File: config.mk
export PLATFORM = ihp-sg13g2
export DESIGN_NAME = me_mv_writer
export DESIGN_NICKNAME = d
export VERILOG_FILES = /design/src/rtl/me_pkg.sv /design/src/rtl/me_result_fifo.sv /design/src/rtl/me_mv_writer.sv
export SDC_FILE = /design/constraint.sdc
export NUM_CORES = 1
export LEC_CHECK = 0
export ABC_AREA = 1
export CORE_ASPECT_RATIO = 1.2
export CORE_MARGIN = 18
export CORE_UTILIZATION = 40
export CTS_CLUSTER_SIZE = 7
export DETAILED_ROUTE_END_ITERATION = 12
export DONT_BUFFER_PORTS = 1
export MAX_ROUTING_LAYER = Metal4
export RECOVER_POWER = 100
export SYNTH_ARGS = -nofsm -noshare
export SYNTH_HDL_FRONTEND = slang
export SYNTH_SLANG_ARGS = --single-unit
File: constraint.sdc
create_clock -name clk -period 1.9 [get_ports clk]
set_input_delay 0.19 -clock clk [delete_from_list [all_inputs] [get_ports clk]]
set_output_delay 0.19 -clock clk [all_outputs]
set_load 0.01 [all_outputs]
File: src/rtl/me_pkg.sv
// Shared definitions for the motion-estimation result path: packed-word
// field positions, vector width and the memory-writer FSM state encoding.
package me_pkg;

  localparam int MV_WIDTH = 6;

  localparam int MV_Y_MSB = 31;
  localparam int MV_Y_LSB = 26;
  localparam int MV_X_MSB = 25;
  localparam int MV_X_LSB = 20;
  localparam int SAD_LSB  = 0;

  typedef enum logic {
    IDLE  = 1'b0,
    WRITE = 1'b1
  } wr_state_t;

endpackage

File: src/rtl/me_result_fifo.sv
// Synchronous FIFO with wrap-bit pointers; the head is the entry at the read
// pointer and stays put until it is popped.
module me_result_fifo #(
  parameter int WIDTH = 32,
  parameter int DEPTH = 4
) (
  input  logic                     clk,
  input  logic                     rst,
  input  logic                     push_i,
  input  logic                     pop_i,
  input  logic [WIDTH-1:0]         data_i,
  output logic [WIDTH-1:0]         head_o,
  output logic                     full_o,
  output logic                     empty_o,
  output logic [$clog2(DEPTH):0]   level_o
);

  localparam int AW = $clog2(DEPTH);

  logic [WIDTH-1:0] mem_q [DEPTH];
  logic [AW:0]      wr_ptr_q, wr_ptr_d;
  logic [AW:0]      rd_ptr_q, rd_ptr_d;
  logic             do_push;
  logic             do_pop;

  assign empty_o = (wr_ptr_q == rd_ptr_q);
  assign full_o  = (wr_ptr_q[AW] != rd_ptr_q[AW]) &&
                   (wr_ptr_q[AW-1:0] == rd_ptr_q[AW-1:0]);
  assign level_o = wr_ptr_q - rd_ptr_q;
  assign head_o  = mem_q[rd_ptr_q[AW-1:0]];

  // A push into a full FIFO is only taken when the head leaves in the same cycle.
  assign do_pop  = pop_i & ~empty_o;
  assign do_push = push_i & (~full_o | do_pop);

  assign wr_ptr_d = do_push ? wr_ptr_q + 1'b1 : wr_ptr_q;
  assign rd_ptr_d = do_pop  ? rd_ptr_q + 1'b1 : rd_ptr_q;

  always_ff @(posedge clk) begin
    if (rst) begin
      wr_ptr_q <= '0;
      rd_ptr_q <= '0;
    end else begin
      wr_ptr_q <= wr_ptr_d;
      rd_ptr_q <= rd_ptr_d;
    end
  end

  always_ff @(posedge clk) begin
    if (do_push) begin
      mem_q[wr_ptr_q[AW-1:0]] <= data_i;
    end
  end

endmodule

File: src/rtl/me_mv_writer.sv
// Captures one ME result per data_valid rising edge, packs it into a 32-bit
// motion-vector word and streams the buffered words to the MV memory.
module me_mv_writer
  import me_pkg::*;
#(
  parameter int          SAD_BIT_WIDTH    = 14,
  parameter int          MV_OFFSET        = 8,
  parameter int          FIFO_DEPTH       = 4,
  parameter int          BLOCKS_PER_FRAME = 1024,
  parameter logic [31:0] BASE_ADDR        = 32'h0000_0000,
  parameter int          ADDR_STEP        = 4
) (
  input  logic                     clk,
  input  logic                     rst,
  input  logic [SAD_BIT_WIDTH-1:0] msad_i,
  input  logic [4:0]               msad_column_i,
  input  logic [4:0]               msad_row_i,
  input  logic                     data_valid_i,
  output logic [31:0]              mv_mem_addr,
  output logic [31:0]              mv_mem_data,
  output logic                     mv_mem_we,
  input  logic                     mv_mem_ready,
  output logic [15:0]              block_count,
  output logic                     frame_done,
  output logic                     overflow,
  output wr_state_t                dbg_state_o
);

  localparam int LW = $clog2(FIFO_DEPTH) + 1;

  logic             dv_q;
  logic             push;
  logic             pop;
  logic [MV_WIDTH-1:0] mv_x, mv_y;
  logic [31:0]      packed_word;
  logic [31:0]      fifo_head;
  logic             fifo_full, fifo_empty;
  logic [LW-1:0]    fifo_level;
  wr_state_t        state_q, state_d;
  logic [31:0]      addr_q;
  logic [15:0]      count_q;
  logic             frame_done_q;
  logic             overflow_q;

  assign push = data_valid_i & ~dv_q;
  assign pop  = (state_q == WRITE) & mv_mem_ready;

  // Column/row 0..31 minus the window origin always fits 6-bit two's complement.
  assign mv_x = {1'b0, msad_column_i} - MV_WIDTH'(MV_OFFSET);
  assign mv_y = {1'b0, msad_row_i}    - MV_WIDTH'(MV_OFFSET);

  always_comb begin
    packed_word = '0;
    packed_word[MV_Y_MSB:MV_Y_LSB] = mv_y;
    packed_word[MV_X_MSB:MV_X_LSB] = mv_x;
    packed_word[SAD_LSB +: SAD_BIT_WIDTH] = msad_i;
  end

  me_result_fifo #(
    .WIDTH (32),
    .DEPTH (FIFO_DEPTH)
  ) u_fifo (
    .clk     (clk),
    .rst     (rst),
    .push_i  (push),
    .pop_i   (pop),
    .data_i  (packed_word),
    .head_o  (fifo_head),
    .full_o  (fifo_full),
    .empty_o (fifo_empty),
    .level_o (fifo_level)
  );

  // A push into an empty FIFO is always accepted, so it can start the write
  // request one cycle after the edge.
  always_comb begin
    state_d = state_q;
    case (state_q)
      IDLE: begin
        if (!fifo_empty || push) state_d = WRITE;
      end
      WRITE: begin
        if (mv_mem_ready && (fifo_level == LW'(1)) && !push) state_d = IDLE;
      end
      default: state_d = IDLE;
    endcase
  end

  always_ff @(posedge clk) begin
    if (rst) begin
      dv_q         <= 1'b0;
      state_q      <= IDLE;
      addr_q       <= BASE_ADDR;
      count_q      <= '0;
      frame_done_q <= 1'b0;
      overflow_q   <= 1'b0;
    end else begin
      dv_q         <= data_valid_i;
      state_q      <= state_d;
      frame_done_q <= 1'b0;
      if (push && fifo_full && !pop) overflow_q <= 1'b1;
      if (pop) begin
        if (count_q == 16'(BLOCKS_PER_FRAME - 1)) begin
          count_q      <= '0;
          addr_q       <= BASE_ADDR;
          frame_done_q <= 1'b1;
        end else begin
          count_q <= count_q + 16'd1;
          addr_q  <= addr_q + 32'(ADDR_STEP);
        end
      end
    end
  end

  assign mv_mem_we   = (state_q == WRITE);
  assign mv_mem_data = (state_q == WRITE) ? fifo_head : 32'h0;
  assign mv_mem_addr = addr_q;
  assign block_count = count_q;
  assign frame_done  = frame_done_q;
  assign overflow    = overflow_q;
  assign dbg_state_o = state_q;

endmodule

# After elaboration in Yosys (flattened, before gate mapping)
# Memory sizes are Yosys's and may differ from the RTL's. A register that Yosys moved wholly into a read port is not among the register bits.
# Index checks and enable logic that the tools add are counted.
# W data, S select, Z words.
[op_classes]
addsub = 7
muxes = 11
n_bitwise = 10
n_reduce_logical = 10
n_eq_ne = 5
[ops]
columns = ["op", "count"]
rows = [
  ["$mux W32", 2],
  ["$add A32 B3 Y32 const B", 1],
  ["$add A16 B1 Y16 const B", 1],
  ["$eq A16 B10 Y1 const B", 1],
  ["$mux W16", 1],
  ["$sub A5 B4 Y6 const B", 2],
  ["$add A3 B1 Y3 const B", 2],
  ["$logic_and A1 B1 Y1", 5],
  ["$mux W1", 5],
  ["$not A1 Y1", 5],
  ["$and A1 B1 Y1", 4],
  ["$mux W2", 2],
  ["$eq A3 B1 Y1 const B", 1],
  ["$eq A3 B3 Y1", 1],
  ["$logic_not A1 Y1", 3],
  ["$sub A3 B3 Y3", 1],
  ["$eq A2 B2 Y1", 1],
  ["$pmux W1 S2", 1],
  ["$reduce_or A2 Y1", 1],
  ["$logic_or A1 B1 Y1", 1],
  ["$ne A1 B1 Y1", 1],
  ["$or A1 B1 Y1", 1],
]
[word_totals]
wordCells = 52
in_bits = 28
register_bits = 58
mem_bits_rw = 104
mem_count = 1
[memory_table]
columns = ["name", "words", "word_bits", "rd", "rd_clocked_by_memory_dff", "wr", "line", "rtl"]
rows = [
  ["u_fifo.mem_q", 4, 26, 1, 1, 1, "me_result_fifo.sv:20", "logic [WIDTH-1:0] mem_q [DEPTH];"],
]

# Logic depth before layout (Yosys ltp)
# Gate-level depths: netlist of the first run.
[depth]
word_depth = 7
depth_mapped = 16

# Cells and area by module
# From an unflattened synthesis of the first run, not the netlist that was laid out.
[hier_totals]
hier_cells = 1143
area_unflattened_um2 = 17848.8
[modules_own_cells]
columns = ["mod", "cells_per_inst", "instances", "seq_area_each_um2", "area_per_inst_um2"]
rows = [
  ["me_result_fifo", 773, 1, 6662.5, 12870.1],
  ["me_mv_writer", 370, 1, 2449.4, 4978.7],
]

# Least setup slack after synthesis of the first run
# No wires, ideal clock.
[synth_timing]
path_kind = "flip-flop to flip-flop"
startpoint = "reg addr_q[2], in the netlist mv_mem_addr[2]"
endpoint = "reg addr_q[31], in the netlist mv_mem_addr[31]"
arrival_ns = 1.699
path_slack_ns = 0.083
stages_incl_launch_ff = 14
path_cell_list = "dfrbpq_1 nand2_2 nor3_2 nand4_1 nor3_2 nand4_1 nor3_2 nand4_1 nor3_2 nand2_2 nor2b_2 nand3_1 nand2b_1 nor2b_2"
[synth_via]
elab_chain_cells = 2
[synth_lines]
columns = ["element", "line", "rtl"]
rows = [
  ["start, declared", "me_mv_writer.sv:40", "logic [31:0] addr_q;"],
  ["start signal, assigned", "me_mv_writer.sv:109", "addr_q <= addr_q + 32'(ADDR_STEP);"],
  ["$add A32 B3 Y32", "me_mv_writer.sv:109", ""],
  ["$mux W32", "me_mv_writer.sv:103", "if (count_q == 16'(BLOCKS_PER_FRAME - 1)) begin"],
]
# No other way between the ends.
# A chain may end at the register's enable or synchronous reset.

# Worst setup path after layout of the first run
[layout_timing]
startpoint = "reg addr_q[2], in the netlist mv_mem_addr[2]"
endpoint = "reg addr_q[29], in the netlist mv_mem_addr[29]"
# The elaborated chain is that of the path after synthesis.

==> results of run 1 <==
-- per-layer routing --
layer	wire (um)	GRT usage [%]	part of all wire, %	vias to the layer above
Metal2	14600	17.6	55	2840
Metal4	404	0.0779	1.5	0
Metal1	-	-	-	3543
Metal3	11600	11.5	44	68
Metal5	0	-	0	-
-- flip-flops by register name (all words and copies together) (netlist names), named ones only --
name / cells
block_count: 16
dbg_state_o: 1
dv_q: 1
frame_done: 1
mv_mem_addr: 30
overflow: 1
u_fifo.mem_q: 104
u_fifo.rd_ptr_q: 3
u_fifo.wr_ptr_q: 3
-- power breakdown --
part	total [uW]	internal, uW	switching (uW)
clock	3620	2500	1120
combinational	797	349	448
sequential	5580	5400	182
total	10000	8250	1750
-- kinds of logic (layout without fill, tap and decap cells) --
family	after synthesis	after routing	share of synthesized area [%]
muxes	8	8	1.02
DFF	162	162	55.8
other	2	170	0.102
buffers and inverters	166	283	7.19
and+or+nand+nor	363	363	21.2
xor gates and xnor gates	4	4	0.408
AOI/OAI and AO/OA	223	223	14.3
-- layout make-up --
class,instances,area (um2),area share (%)
Tie cell,170,1230,6.97
Sequential cell,162,7940,44.8
Clock inverter,2,10.9,0.0615
Inverter,101,550,3.10
Multi-Input combinational cell,598,5270,29.7
Timing Repair Buffer,131,1210,6.81
Clock buffer,49,1500,8.49
-- metrics by stage --
step / instances / setup WS, ps / total power (uW)
after floorplan: 1096 / 82.5 / 6170
after global placement: 1122 / 97.3 / 6350
after detailed placement: 1122 / 70.0 / 6380
after CTS: 1199 / 51.2 / 10100
after global routing: 1213 / -106 / 10400
final: 1213 / 34.3 / 10000
-- synthesized netlist by cell type (all sizes together) --
cell	number
a21oi	135
a221oi	2
a22oi	1
and2	4
and3	3
buf	65
dfrbpq	162
inv	101
mux2	8
nand2	100
nand2b	56
nand3	47
nand3b	1
nand4	7
nor2	102
nor2b	9
nor3	31
nor4	2
o21ai	85
or4	1
tiehi	1
tielo	1
xnor2	3
xor2	1
-- worst paths after layout --
check | startpoint | to | slack [ps] | cells after the start
setup reg to reg | mv_mem_addr[2] | mv_mem_addr[29] | 30 | 13
hold / removal | rst | mv_mem_addr[31] | 70 | 5
hold reg to reg | u_fifo.mem_q[0][10] | u_fifo.mem_q[0][10] | 280 | 2
setup / recovery | mv_mem_addr[2] | mv_mem_addr[29] | 30 | 13
-- timing repair --
action / CTS / global route
hold buffers: 26 / 0
setup buffers: 0 / 8
endpoints found under the setup margin: 0 / 8
endpoints found under the hold margin: 126 / 0
resized for setup: 0 / 4
-- tightest hold or removal path, delay by kind of cell --
kind	cells	cell delay, ps
AND/OR/NAND/NOR	3	150
buffers and inverters	2	70
==> impl_metrics.toml, run 1 <==
[outcome]
outcome = "finished, violations left"
violations_in_the_final_reports = "max-fanout violations"

[pwr]
vdd.ir_drop.worst_uv = 7270
p_per_area_mw_per_mm2 = 565
power.leakage_uw = 1.17

[route]
vias = 6451
drc_errors = 0
overall_routed_net_length_mm = 26.6
antenna_left = 0
detail_route.first_pass.iterations = 4
avgRoutedWirePerCell_um = 21.9
drt_iter0_drc = 272
route.detailed.vias_per_inst = 5.32

[floorplanning]
die_x_um = 208
fp.coreArea_mm2 = 0.0351
die-area_mm2 = 0.0505
row_count = 54
start_util_pct = 40.6
die_y_um = 243
top_level_ports = 112
tapcell.inserted = 0

[critical_path]
category_of_the_worst_setup_path_launch_point = "register"
cp_top_family = "simple AND/OR/NAND/NOR gates"
worst_path_cell_chain = "nand2_2 > nor3_2 > nand4_1 > nor3_2 > nand4_1 > nor3_2 > nand4_1 > nor3_2 > buf_1 > nand4_1 > inv_1 > a21oi_1 > nor2_1"
critical_path_buf_inv_count = 2
worstPathRequired_ps = 2140
type_of_destination_of_the_critical_path = "register"
worst-endpoint-arrival_ps = 2110
slowest_stage_delay_cp_ps = 190
worstPathMaxFanout = 4
cp_slowest_cell = "sg13g2_dfrbpq_2"
critPathKind = "register to register"

[logic_synthesis]
synth_top_cell_area_share_pct = 55.8
synth_top_cell_by_area = "sg13g2_dfrbpq_1"
postSynthRegisterBits = 162
syn_inst = 928
syn_avg_cell_area_um2 = 15.3
number_of_warnings_printed_during_yosys_synthesis = 1
post_synth_instance_area_mm2 = 0.0142
synth.top_cells.by_area = "sg13g2_dfrbpq_1 56%, sg13g2_a21oi_1 8.5%, sg13g2_o21ai_1 5.4%"
synth.distinct_cells = 30
synth-seq-area-share_pct = 55.8

[sta]
final.period_utilization_pct = 98.2
max_freq_ghz = 0.536
setup-tns-final_ps = 0
rsz0062_at_grt = "yes"
finalSetupViolations = 0
fin_skew_ps = 8.14
worstMarginPinSlew_ps = 323
minimum_clock_period_ps = 1870
timing_max_transition_violations_final = 0
finalHoldWorstSlack_ps = 65.4
max_slew_margin_pct = 87.1
drv_fanout = 1
finalHoldViolCount = 0

[job]
max_cap_violations = 0

[layout]
mostFrequentLayoutCell = "sg13g2_tiehi"
postLayoutCoreUtil_pct = 50.5
post_route_cells_drive_above_1_share_pct = 6.10
diodes = 0
mostFrequentLayoutCells = "162 x sg13g2_tiehi, 161 x sg13g2_dfrbpq_1, 134 x sg13g2_a21oi_1"
nFillCells = 2062
stdcell_area_mm2 = 0.0177
areaGrowthSynthToFinish_pct = 24.4
layout.nets = 1241

[cts]
cts_made_buffers = 49
cts_root_buffer = "sg13g2_buf_8"
tritoncts = "done"
cts-htree-levels = 5
cts.sink_count = 162
insertion_delay_ps = 370
max_buffers_root_to_sink = 3
worst_setup_hold_path_clk_slew_ps = 30

[placed_design]
port_buffers = 0
post_dp_cell_area_mm2 = 0.0157
routabilityCongestion = 0.618
dpl.hpwl_mm = 19.9

[grt]
grt_pass1_wl_mm = 42.1
gr-usage-all-layers_pct = 9.87
grt_pass1_vias = 6563
antenna_found_initial = 0
overflow = 0
grt_start_max_net_pins = 40

[hold_path]
timing.hold.worst.class = "primary input to register"
Power figures use the tool's default switching activity.
==> run 2: changes to the inputs <==
--- a/config.mk
+++ b/config.mk
@@ -6,12 +6,12 @@
 export NUM_CORES = 1
 export LEC_CHECK = 0
 export ABC_AREA = 1
+export BUFFER_PORTS_ARGS = -buffer_cell sg13g2_buf_2
 export CORE_ASPECT_RATIO = 1.2
 export CORE_MARGIN = 18
 export CORE_UTILIZATION = 40
 export CTS_CLUSTER_SIZE = 7
 export DETAILED_ROUTE_END_ITERATION = 12
-export DONT_BUFFER_PORTS = 1
 export MAX_ROUTING_LAYER = Metal4
 export RECOVER_POWER = 100
 export SYNTH_ARGS = -nofsm -noshare
==> constraint.sdc (replaced) <==
create_clock -name clk -period 2.4 [get_ports clk]
set_input_delay 0.24 -clock clk [delete_from_list [all_inputs] [get_ports clk]]
set_output_delay 0.24 -clock clk [all_outputs]
set_load 0.01 [all_outputs]
==> run 2 against run 1 <==
Effect of this change:
- the run still ends with max-fanout violations unresolved
- total power decreased by 21%
- first-iteration DRC count down 7.0%
- sequential power fell by 21%
- via count up 0.11%
- utilization grew 0.29 points
- routed wire length down 1.7%
- largest power group unchanged
==> impl_metrics.toml, run 2 (synthesized netlist as in run 1, its figures left out) <==
[outcome]
outcome = "finished, violations left"
violations_in_the_final_reports = "max-fanout violations"

[grt]
grt_pass1_vias = 6938
grt_pass1_wl_mm = 42.3
overflow = 0
grt_start_max_net_pins = 17
gr-usage-all-layers_pct = 9.80
antenna_found_initial = 0

[critical_path]
worstPathMaxFanout = 5
critPathKind = "register to register"
cp_common_cell = "sg13g2_nor3_2"
cp_slowest_cell = "sg13g2_nand4_1"
category_of_the_worst_setup_path_launch_point = "register"
worst-endpoint-arrival_ps = 2380
type_of_destination_of_the_critical_path = "register"
critical_path_buf_inv_count = 0
slowest_stage_delay_cp_ps = 240
worst_path_cell_chain = "nand2_2 > nor3_2 > nand4_1 > nor3_2 > nand4_1 > nor3_2 > nand4_1 > nor3_2 > nand2_2 > nor2b_2 > nand3_1 > nand2b_1 > nor2b_2"
worstPathRequired_ps = 2650
reg2reg_slack_ps = 270
cp_top_family = "simple AND/OR/NAND/NOR gates"

[pwr]
clock_power_share_pct = 36.2
power.leakage_uw = 1.16
p_per_area_mw_per_mm2 = 445
cellInternalPower_uw = 6530
vdd.ir_drop.worst_uv = 5660
sequentialPowerShare_pct = 55.8
finalPower_uw = 7920
combinationalPowerShare_pct = 8.1
swShare_pct = 17.6
total_switching_power_uw = 1390

[placed_design]
routabilityCongestion = 0.627
dpl.hpwl_mm = 20.2
post_dp_cell_area_mm2 = 0.0165
port_buffers = 103

[sta]
fin_skew_ps = 10.1
max_slew_margin_pct = 79.8
max_freq_ghz = 0.470
drv_fanout = 1
worstMarginPinSlew_ps = 505
setup-tns-final_ps = 0
minimum_clock_period_ps = 2130
finalHoldWorstSlack_ps = 49.1
final.period_utilization_pct = 88.7
finalSetupViolations = 0
rsz0062_at_grt = "no"
timing_max_transition_violations_final = 0
finalHoldViolCount = 0

[cts]
max_buffers_root_to_sink = 3
worst_setup_hold_path_clk_slew_ps = 30
ctsResizeCount = 0
cts_setup_buffers = 0
cts_root_buffer = "sg13g2_buf_8"
number_of_hold_buffers_added_after_cts = 0
cts_made_buffers = 49
tritoncts = "done"
insertion_delay_ps = 380
cts-htree-levels = 5
cts.sink_count = 162

[layout]
diodes = 0
areaGrowthSynthToFinish_pct = 25.2
post_route_cells_drive_above_1_share_pct = 6.92
nFillCells = 2088
layout.nets = 1285
stdcell_area_mm2 = 0.0178
mostFrequentLayoutCells = "162 x sg13g2_dfrbpq_1, 162 x sg13g2_tiehi, 148 x sg13g2_buf_1"
largest_reg_flops = 104

[route]
drt_iter0_drc = 253
avgRoutedWirePerCell_um = 20.8
antenna_left = 0
route.detailed.vias_per_inst = 5.14
drc_errors = 0
vias = 6458
overall_routed_net_length_mm = 26.1
detail_route.first_pass.iterations = 5

[floorplanning]
row_count = 54
die_y_um = 243
tapcell.inserted = 0
die-area_mm2 = 0.0505
die_x_um = 208
start_util_pct = 40.6
top_level_ports = 112
fp.coreArea_mm2 = 0.0351

[hold_path]
timing.hold.worst.class = "primary input to register"

[job]
max_cap_violations = 0
run 2: cell count changes in the layout (fill, tap and decap cells not counted), sizes merged:
| cell | previous run | this run |
|---|---|---|
| buf | 154 | 224 |
| dlygate4sd3 | 26 | 0 |
run 2: cell type report:
type / count / area [um2] / share of cell area (%)
clock buffers: 49 / 1500 / 8.44
clock inverters: 2 / 10.9 / 0.0611
inverters: 101 / 550 / 3.09
multi-input cells: 598 / 5260 / 29.5
flip-flops and latches: 162 / 7940 / 44.6
tie cells: 170 / 1230 / 6.93
repair buffers: 175 / 1320 / 7.41
run 2: metrics by stage:
step / cells / util, % / setup WS (ps)
floorplan: 1096 / - / 583
global placement: 1206 / 47.0 / 322
detailed placement: 1206 / 47.0 / 290
CTS: 1257 / 51.3 / 261
global route: 1257 / 50.8 / 6.24
finish: 1257 / 50.8 / 271
run 2: routing by layer:
metal | wire length, um | track usage, % | part of all wire (%)
Metal2 | 14800 | 18.1 | 57
Metal3 | 11100 | 11.0 | 43
Metal4 | 246 | 0 | 0.94
Metal5 | 0 | - | 0
run 2: final timing paths:
path	start	to	cells after the start
setup / recovery	mv_mem_addr[2]	mv_mem_addr[31]	13
hold / removal	data_valid_i	dv_q	3
setup reg to reg	mv_mem_addr[2]	mv_mem_addr[31]	13
hold reg to reg	u_fifo.mem_q[0][2]	u_fifo.mem_q[0][2]	2
run 2: power by group through the flow:
stage	combinational (uW)	sequential [uW]	clock, uW
2_1_floorplan	480	4410	0
3_3_place_gp	635	4440	0
3_5_place_dp	653	4450	0
4_1_cts	659	4420	2910
5_1_grt	737	4460	3030
6_report	638	4420	2870
run 2: worst min-delay path: stages:
cell and delay (ps):
sg13g2_buf_2 60, sg13g2_inv_1 50, sg13g2_nor2_1 40
==> run 3: changes to the inputs <==
--- a/config.mk
+++ b/config.mk
@@ -7,13 +7,12 @@
 export LEC_CHECK = 0
 export ABC_AREA = 1
 export BUFFER_PORTS_ARGS = -buffer_cell sg13g2_buf_2
-export CORE_ASPECT_RATIO = 1.2
+export CORE_ASPECT_RATIO = 1.75
 export CORE_MARGIN = 18
 export CORE_UTILIZATION = 40
 export CTS_CLUSTER_SIZE = 7
 export DETAILED_ROUTE_END_ITERATION = 12
 export MAX_ROUTING_LAYER = Metal4
-export RECOVER_POWER = 100
 export SYNTH_ARGS = -nofsm -noshare
 export SYNTH_HDL_FRONTEND = slang
 export SYNTH_SLANG_ARGS = --single-unit
==> run 3 against run 2 <==
Effect of this change:
- the run still ends with max-fanout violations unresolved
- die area up 0.95%
- design area up 1.1%
- setup slack improved by 60 ps
- largest power group unchanged
- register-to-register slack improved by 60 ps
- fmax increased by 2.9%
- global-route usage is 0.16 points higher
- combinational power rose by 3%
- sequential share of layout area is 0.49 points lower
==> impl_metrics.toml, run 3 (synthesized netlist as in run 1, its figures left out) <==
[pwr]
p_per_area_mw_per_mm2 = 442
total_switching_power_uw = 1410
finalPower_uw = 7950
vdd.ir_drop.worst_uv = 4890
clock_power_share_pct = 36.2
sequentialPowerShare_pct = 55.6
swShare_pct = 17.7
power.leakage_uw = 1.15
combinationalPowerShare_pct = 8.2
cellInternalPower_uw = 6540

[layout]
areaGrowthSynthToFinish_pct = 26.5
layout.nets = 1292
diodes = 0
mostFrequentLayoutCells = "162 x sg13g2_dfrbpq_1, 162 x sg13g2_tiehi, 134 x sg13g2_a21oi_1"
largest_reg_flops = 104
post_route_cells_drive_above_1_share_pct = 13.3
nFillCells = 2055

[cts]
insertion_delay_ps = 370
worst_setup_hold_path_clk_slew_ps = 30
max_buffers_root_to_sink = 3
cts_root_buffer = "sg13g2_buf_8"
number_of_hold_buffers_added_after_cts = 0
ctsResizeCount = 0
tritoncts = "done"
cts_made_buffers = 49
cts-htree-levels = 5
cts.sink_count = 162
cts_setup_buffers = 0

[route]
detail_route.first_pass.iterations = 4
vias = 6598
overall_routed_net_length_mm = 26.7
avgRoutedWirePerCell_um = 21.1
drt_iter0_drc = 309
drc_errors = 0
route.detailed.vias_per_inst = 5.22
antenna_left = 0

[floorplanning]
fp.coreArea_mm2 = 0.0349
row_count = 65
die_x_um = 179
die-area_mm2 = 0.0510
top_level_ports = 112
start_util_pct = 40.8
tapcell.inserted = 0
die_y_um = 286

[critical_path]
critPathKind = "register to register"
worst-endpoint-arrival_ps = 2320
rr_worst_depth = 13
worstPathRequired_ps = 2650
worstReg2RegEnd = "mv_mem_addr[31]"
worstPathMaxFanout = 5
category_of_the_worst_setup_path_launch_point = "register"
type_of_destination_of_the_critical_path = "register"
reg2reg_slack_ps = 330
reg2reg_from = "mv_mem_addr[2]"

[outcome]
violations_in_the_final_reports = "max-fanout violations"
outcome = "finished, violations left"

[job]
max_cap_violations = 0

[sta]
fin_skew_ps = 6.70
minimum_clock_period_ps = 2070
max_freq_ghz = 0.483
max_slew_margin_pct = 80.6
rsz0062_at_grt = "no"
finalHoldViolCount = 0
timing_max_transition_violations_final = 0
setup-tns-final_ps = 0
finalSetupViolations = 0
worstMarginPinSlew_ps = 486
drv_fanout = 1
final.period_utilization_pct = 86.2

[placed_design]
port_buffers = 103
routabilityCongestion = 0.652
dpl.hpwl_mm = 20.5

[hold_path]
timing.hold.worst.class = "primary input to register"
hold-path-endpoint = "dv_q"
hold_path.startpoint = "data_valid_i"
whs_path_depth = 3

[grt]
grt_pass1_wl_mm = 42.7
antenna_found_initial = 0
overflow = 0
gr-usage-all-layers_pct = 9.96
grt_pass1_vias = 6816
grt_start_max_net_pins = 17
[run 3: power by group through the flow]
stage | clock (uW) | sequential [uW] | combinational [uW]
finish | 2880 | 4420 | 655
global route | 3070 | 4460 | 754
CTS | 2930 | 4420 | 657
detailed placement | 0 | 4450 | 650
global placement | 0 | 4440 | 636
floorplan | 0 | 4410 | 480
[run 3: layer usage]
metal   global-route usage [%]  vias to the layer above  wire [um]
Metal3                    10.8                       84      11100
Metal5                       -                        -          0
Metal1                       -                     3640          -
Metal2                    18.9                     2874      15200
Metal4                  0.0434                        0        429
[run 3: worst max path at each step]
stage | end | cells after the start | startpoint | slack, ps
global route | mv_mem_addr[30] | 14 | mv_mem_addr[2] | 70
floorplan | mv_mem_addr[31] | 13 | mv_mem_addr[2] | 580
finish | mv_mem_addr[31] | 13 | mv_mem_addr[2] | 330
detailed placement | mv_mem_addr[31] | 13 | mv_mem_addr[2] | 320
CTS | mv_mem_addr[30] | 14 | mv_mem_addr[2] | 310
global placement | mv_mem_addr[31] | 13 | mv_mem_addr[2] | 360
[run 3: worst max-delay path: stages (launching register included)]
cell and delay (ps):
sg13g2_dfrbpq_1 220, sg13g2_nand2_2 80, sg13g2_nor3_2 170, sg13g2_nand4_1 230
sg13g2_nor3_2 150, sg13g2_nand4_1 160, sg13g2_nor3_2 130, sg13g2_nand4_1 190
sg13g2_nor3_2 180, sg13g2_nand2_2 110, sg13g2_nor2b_2 100, sg13g2_nand3_1 90
sg13g2_nand2b_1 50, sg13g2_nor2b_2 90
[run 3: through the flow]
stage / utilization (%) / cells / hold slack, ps / setup WS (ps) / area, um2
finish: 51.6 / 1264 / 49.4 / 331 / 18000
global route: 51.6 / 1264 / 34.9 / 74.1 / 18000
CTS: 51.6 / 1264 / 31.5 / 314 / 18000
detailed placement: 47.3 / 1213 / 280 / 318 / 16500
global placement: 47.3 / 1213 / 276 / 362 / 16500
floorplan: - / 1096 / 266 / 583 / 15500
[run 3: area by class of cell]
type                    instances  area, um2  share of cell area [%]
flip-flops and latches        162       7940                    44.1
multi-input cells             598       5260                    29.2
repair buffers                182       1520                    8.42
clock buffers                  49       1500                    8.35
tie cells                     170       1230                    6.85
inverters                     101        550                    3.05
clock inverters                 2       10.9                  0.0604
